<file path="config.mk">
export PLATFORM = asap7
export DESIGN_NAME = mult_operand_sequencer
export DESIGN_NICKNAME = d
export VERILOG_FILES = /design/src/rtl/mult_operand_sequencer.sv
export SDC_FILE = /design/constraint.sdc
export NUM_CORES = 1
export LEC_CHECK = 0
export ABC_CLOCK_PERIOD_IN_PS = 190
export BUFFER_PORTS_ARGS = -buffer_cell BUFx4_ASAP7_75t_R
export CAP_MARGIN = 15
export CORE_MARGIN = 1.5
export CORE_UTILIZATION = 46
export CORNER = BC
export DETAILED_ROUTE_END_ITERATION = 8
export GPL_ROUTABILITY_DRIVEN = 0
export PLACE_DENSITY = 0.83
export SYNTH_ARGS = -nofsm -noshare
export SYNTH_HDL_FRONTEND = slang
export SYNTH_SLANG_ARGS = --single-unit
</file>
<file path="constraint.sdc">
# times in ps, capacitances in fF
create_clock -name clk -period 190 [get_ports clk]
set_input_delay 19 -clock clk [delete_from_list [all_inputs] [get_ports clk]]
set_output_delay 19 -clock clk [all_outputs]
set_load 10 [all_outputs]
</file>
<file path="src/rtl/mult_operand_sequencer.sv">
// mult_operand_sequencer: nibble-stream operand loader, settle timer and product register for a 4x4 array multiplier.
// Define MULT_SEQ_SKID_EN to replace the single result register with a 2-entry result FIFO.
module mult_operand_sequencer #(
    parameter int WIDTH         = 4,
    parameter int SETTLE_CYCLES = 1
) (
    input  logic               clk,
    input  logic               rst,
    input  logic               in_valid,
    output logic               in_ready,
    input  logic [WIDTH-1:0]   in_data,
    output logic               out_valid,
    input  logic               out_ready,
    output logic [2*WIDTH-1:0] out_data,
    output logic [WIDTH-1:0]   mult_m,
    output logic [WIDTH-1:0]   mult_q,
    input  logic [2*WIDTH-1:0] mult_p,
    output logic               busy
);
    if (WIDTH != 4) begin : g_bad_width
        $error("mult_operand_sequencer: WIDTH must be 4");
    end
    if (SETTLE_CYCLES < 1 || SETTLE_CYCLES > 15) begin : g_bad_settle
        $error("mult_operand_sequencer: SETTLE_CYCLES must be 1..15");
    end
    typedef enum logic [1:0] {LOAD_M, LOAD_Q, SETTLE, RESULT} state_t;
    localparam logic [3:0] CNT_INIT = 4'(SETTLE_CYCLES - 1);
    state_t st_q, st_d;
    logic [3:0] cnt_q, cnt_d;
    logic [WIDTH-1:0] m_q, m_d, qo_q, qo_d;
    logic push_ok, settle_done, out_xfer;
    assign in_ready    = (st_q == LOAD_M) || (st_q == LOAD_Q);
    assign out_xfer    = out_valid & out_ready;
    assign settle_done = (st_q == SETTLE) && (cnt_q == 4'd0) && push_ok;
    assign busy        = (st_q == SETTLE) | out_valid;
    assign mult_m      = m_q;
    assign mult_q      = qo_q;
`ifdef MULT_SEQ_SKID_EN
    logic [2*WIDTH-1:0] mem_q [2];
    logic [2*WIDTH-1:0] mem_d [2];
    logic       rd_q, rd_d;
    logic [1:0] cntf_q, cntf_d;
    logic       wr;
    // A full FIFO can still accept a push when its head leaves in the same cycle.
    assign push_ok   = (cntf_q != 2'd2) | out_xfer;
    assign wr        = rd_q ^ cntf_q[0];
    assign out_valid = cntf_q != 2'd0;
    assign out_data  = mem_q[rd_q];
    always_comb begin
        mem_d = mem_q;
        if (settle_done) mem_d[wr] = mult_p;
        rd_d   = rd_q ^ out_xfer;
        cntf_d = cntf_q + 2'(settle_done) - 2'(out_xfer);
    end
    always_ff @(posedge clk) begin
        if (rst) begin
            mem_q[0] <= '0;
            mem_q[1] <= '0;
            rd_q     <= 1'b0;
            cntf_q   <= 2'd0;
        end else begin
            mem_q  <= mem_d;
            rd_q   <= rd_d;
            cntf_q <= cntf_d;
        end
    end
`else
    logic [2*WIDTH-1:0] res_q, res_d;
    logic               vld_q, vld_d;
    assign push_ok   = 1'b1;
    assign out_valid = vld_q;
    assign out_data  = res_q;
    always_comb begin
        res_d = settle_done ? mult_p : res_q;
        vld_d = settle_done ? 1'b1 : out_xfer ? 1'b0 : vld_q;
    end
    always_ff @(posedge clk) begin
        if (rst) begin
            res_q <= '0;
            vld_q <= 1'b0;
        end else begin
            res_q <= res_d;
            vld_q <= vld_d;
        end
    end
`endif
    always_comb begin
        st_d  = st_q;
        cnt_d = cnt_q;
        m_d   = m_q;
        qo_d  = qo_q;
        case (st_q)
            LOAD_M: if (in_valid) begin
                m_d  = in_data;
                st_d = LOAD_Q;
            end
            LOAD_Q: if (in_valid) begin
                qo_d  = in_data;
                cnt_d = CNT_INIT;
                st_d  = SETTLE;
            end
            SETTLE: begin
                if (cnt_q != 4'd0) cnt_d = cnt_q - 4'd1;
`ifdef MULT_SEQ_SKID_EN
                else if (settle_done) st_d = LOAD_M;
`else
                else if (settle_done) st_d = RESULT;
`endif
            end
            RESULT: st_d = out_xfer ? LOAD_M : RESULT;
            default: st_d = LOAD_M;
        endcase
    end
    always_ff @(posedge clk) begin
        if (rst) begin
            st_q  <= LOAD_M;
            cnt_q <= 4'd0;
            m_q   <= '0;
            qo_q  <= '0;
        end else begin
            st_q  <= st_d;
            cnt_q <= cnt_d;
            m_q   <= m_d;
            qo_q  <= qo_d;
        end
    end
endmodule

</file>
==> impl_metrics.yaml <==
flow_run:
  maxCapViolations: 0
critical_path:
  timing.rr.end: "out_data[7]$_SDFFE_PP0P_"
  end_kind: "output port"
  crit_required_ps: 171
  critPathMaxFanout: 7
  worstPathArrival_ps: 150
  path_delay_family: "flip-flops"
  cp-start-kind: "flop"
  rrSetupSlack_ps: 28
  cp_slowest_cell: "DFFHQNx1"
  critPathBufInv: 2
  worst-setup-path-type: "reg -> out"
  r2r_cells: 4
  path_cells: "INVx4 -> AO21x1 -> BUFx4"
  rr_startpoint: "cnt_q[1]$_SDFFE_PP0P_"
  crit_start: "st_q[1]$_SDFFE_PP0P_"
  slowest_delay_ps: 56
die:
  die-area_um2: 76.1
  fp.dieH_um: 8.72
  die_w_um: 8.72
  io-pin-count: 35
  rows: 20
  start_util_pct: 49.2
  core_um2: 30.6
cts:
  post-cts-setup-buffer-count: 0
  cts_tree: "built"
  ctsHoldBuffers: 1
  post_cts_resized: 0
  cts_buffer_depth: 2
  cts.clk_slew.worst_paths_ps: 27
  cts_made_buffers: 3
  h-tree-depth: 1
  cts-root-buf: "BUFx2"
  cts.sinks: 23
  clk_latency_ps: 35
logic_synthesis:
  yosysSeqAreaShare_pct: 44.5
  netlist.top_cell.by_area: "DFFHQNx1"
  synth_common_cells: "INVx1 (24), DFFHQNx1 (23), OA211x2 (16)"
  yosys_warnings: 1
  syn-cell-area_um2: 15.1
  async_flop_share_pct: 0
  synth.most_common_cell: "INVx1"
  synthTopCellsByArea: "DFFHQNx1 (45%), OA211x2 (12%), NAND2x1 (8.7%)"
  synth-main-ff-cell: "DFFHQNx1"
  avgSynthCellArea_um2: 0.128
  synth_cell_types: 25
  ys_seq_elements: 23
  synth_nets: 134
  synth_cells: 118
  yosys.area.top_type_share_pct: 44.5
power_and_ir_drop:
  p_per_area_nw_per_um2: 21500
  leakage_nw: 12.7
  peakVddDrop_mv: 10.5
timing:
  timing_hold_violations_final: 0
  fin_crit_sh_pct: 89.1
  relSlewSlack_pct: 79.2
  finalSetupTns_ps: 0
  fin_crit_ps: 169
  timing.fmax_ghz: 5.91
  drv_slew: 0
  rsz0062_at_grt: "false"
  finalSetupViolCount: 0
  layout_setup_ws_ps: 20.7
  worst_pin_slew_ps: 66.7
  fin_skew_ps: 2.61
cells_and_area:
  syn_to_final_growth_pct: 30.7
  fin_cells: 193
  layout.nets: 170
  final_cell_area_um2: 19.7
  drive_above_1_share_pct: 46.4
  post-route-util_pct: 64.3
  n_antenna_cell: 0
global_route:
  overflow: 0
  grt_pass1_vias: 1072
  grt_max_degree: 18
  grt_pass1_wl_um: 456
  grt.total_usage_pct: 4.47
min_path:
  holdCritStartpoint: "out_ready"
  min_to: "out_valid$_SDFFE_PP0P_"
  hold_path_depth: 3
  hold_path_class: "in -> reg"
placed_design:
  pre_cts_ws_ps: 25.9
  placed_cell_area_um2: 19.3
  dp_cells: 188
  dpl.hpwl_um: 231
  io_buffers: 34
routing:
  drtIter0Drc: 34
  postRouteAntennaNets: 0
  wl_m3_um: 125
  via_count: 1078
  wl_um: 277
  dr.pass1.iters: 2
  dr_wl_m4_um: 25
  wirelength_m2_um: 107
  drc: 0
  highest_layer: "M5"
  vias_per_cell: 5.59
  wl_per_cell_um: 1.44
status:
  status: "complete, no violations"
[area by class of cell]
class                   instances  area [µm²]
multi-input cells              64        6.66
flip-flops and latches         23        6.71
fillers                       158        10.9
well taps                      40        1.17
clock buffers                   4       0.292
repair buffers                 37        3.72
inverters                      25        1.14
[worst min-delay path: stages]
cell and delay (ps):
BUFx4 15, OA21x2 14, NOR2x1 6
[cells in the final DEF (no fill, tap or decap), types with 2 or more instances in the layout]
cell type  instances
AND2x2             3
AND3x1             3
AND5x1             2
AO21x1             2
AO32x1             3
BUFx2              5
BUFx3              2
BUFx4             34
DFFHQNx1          23
INVx1             24
NAND2x1           15
NOR2x1             4
OA211x2           16
OR2x2              5
OR3x1              2
[through the flow]
step	hold slack, ps	total power [mW]
CTS	5.40	0.425
finish	5.57	0.423
global placement	35.2	0.348
global route	4.55	0.433
floorplan	28.1	0.314
detailed placement	35.0	0.349
[sequential cells by signal, indices dropped and copies added (netlist names)]
name	flops
out_data	8
mult_q	4
st_q	2
out_valid	1
cnt_q	4
mult_m	4
[power by group]
group	total, mW	switching, mW	internal, mW
registers	0.212	0.0111	0.200
logic	0.130	0.0751	0.0548
clock network	0.0813	0.0530	0.0283
total	0.423	0.139	0.284
[routing by layer]
layer | up-vias | GRT usage [%]
M3 | 63 | 8.31
M4 | 23 | 1.80
M7 | - | 0
M5 | 0 | 2.47
M1 | 457 | -
M2 | 535 | 9.38
M6 | 0 | 0
[cell families after synthesis]
kind of cell           after synthesis  synth area share (%)
flip-flops                          23                  44.5
AO/OA/AOI/OAI                       25                  19.1
buffers and inverters               31                  11.2
AND/OR/NAND/NOR                     39                  25.2
[worst max path at each step]
| stage | endpoint | slack, ps | cells past startpoint |
|---|---|---|---|
| 6_report | busy | 21 | 3 |
| 5_1_grt | busy | 15 | 3 |
| 4_1_cts | busy | 20 | 3 |
| 3_5_place_dp | mult_q[2]$_SDFFE_PP0P_ | 26 | 3 |
| 3_3_place_gp | mult_q[2]$_SDFFE_PP0P_ | 27 | 3 |
| 2_1_floorplan | mult_q[0]$_SDFFE_PP0P_ | 5 | 4 |
(Power assumes the default switching activity.)
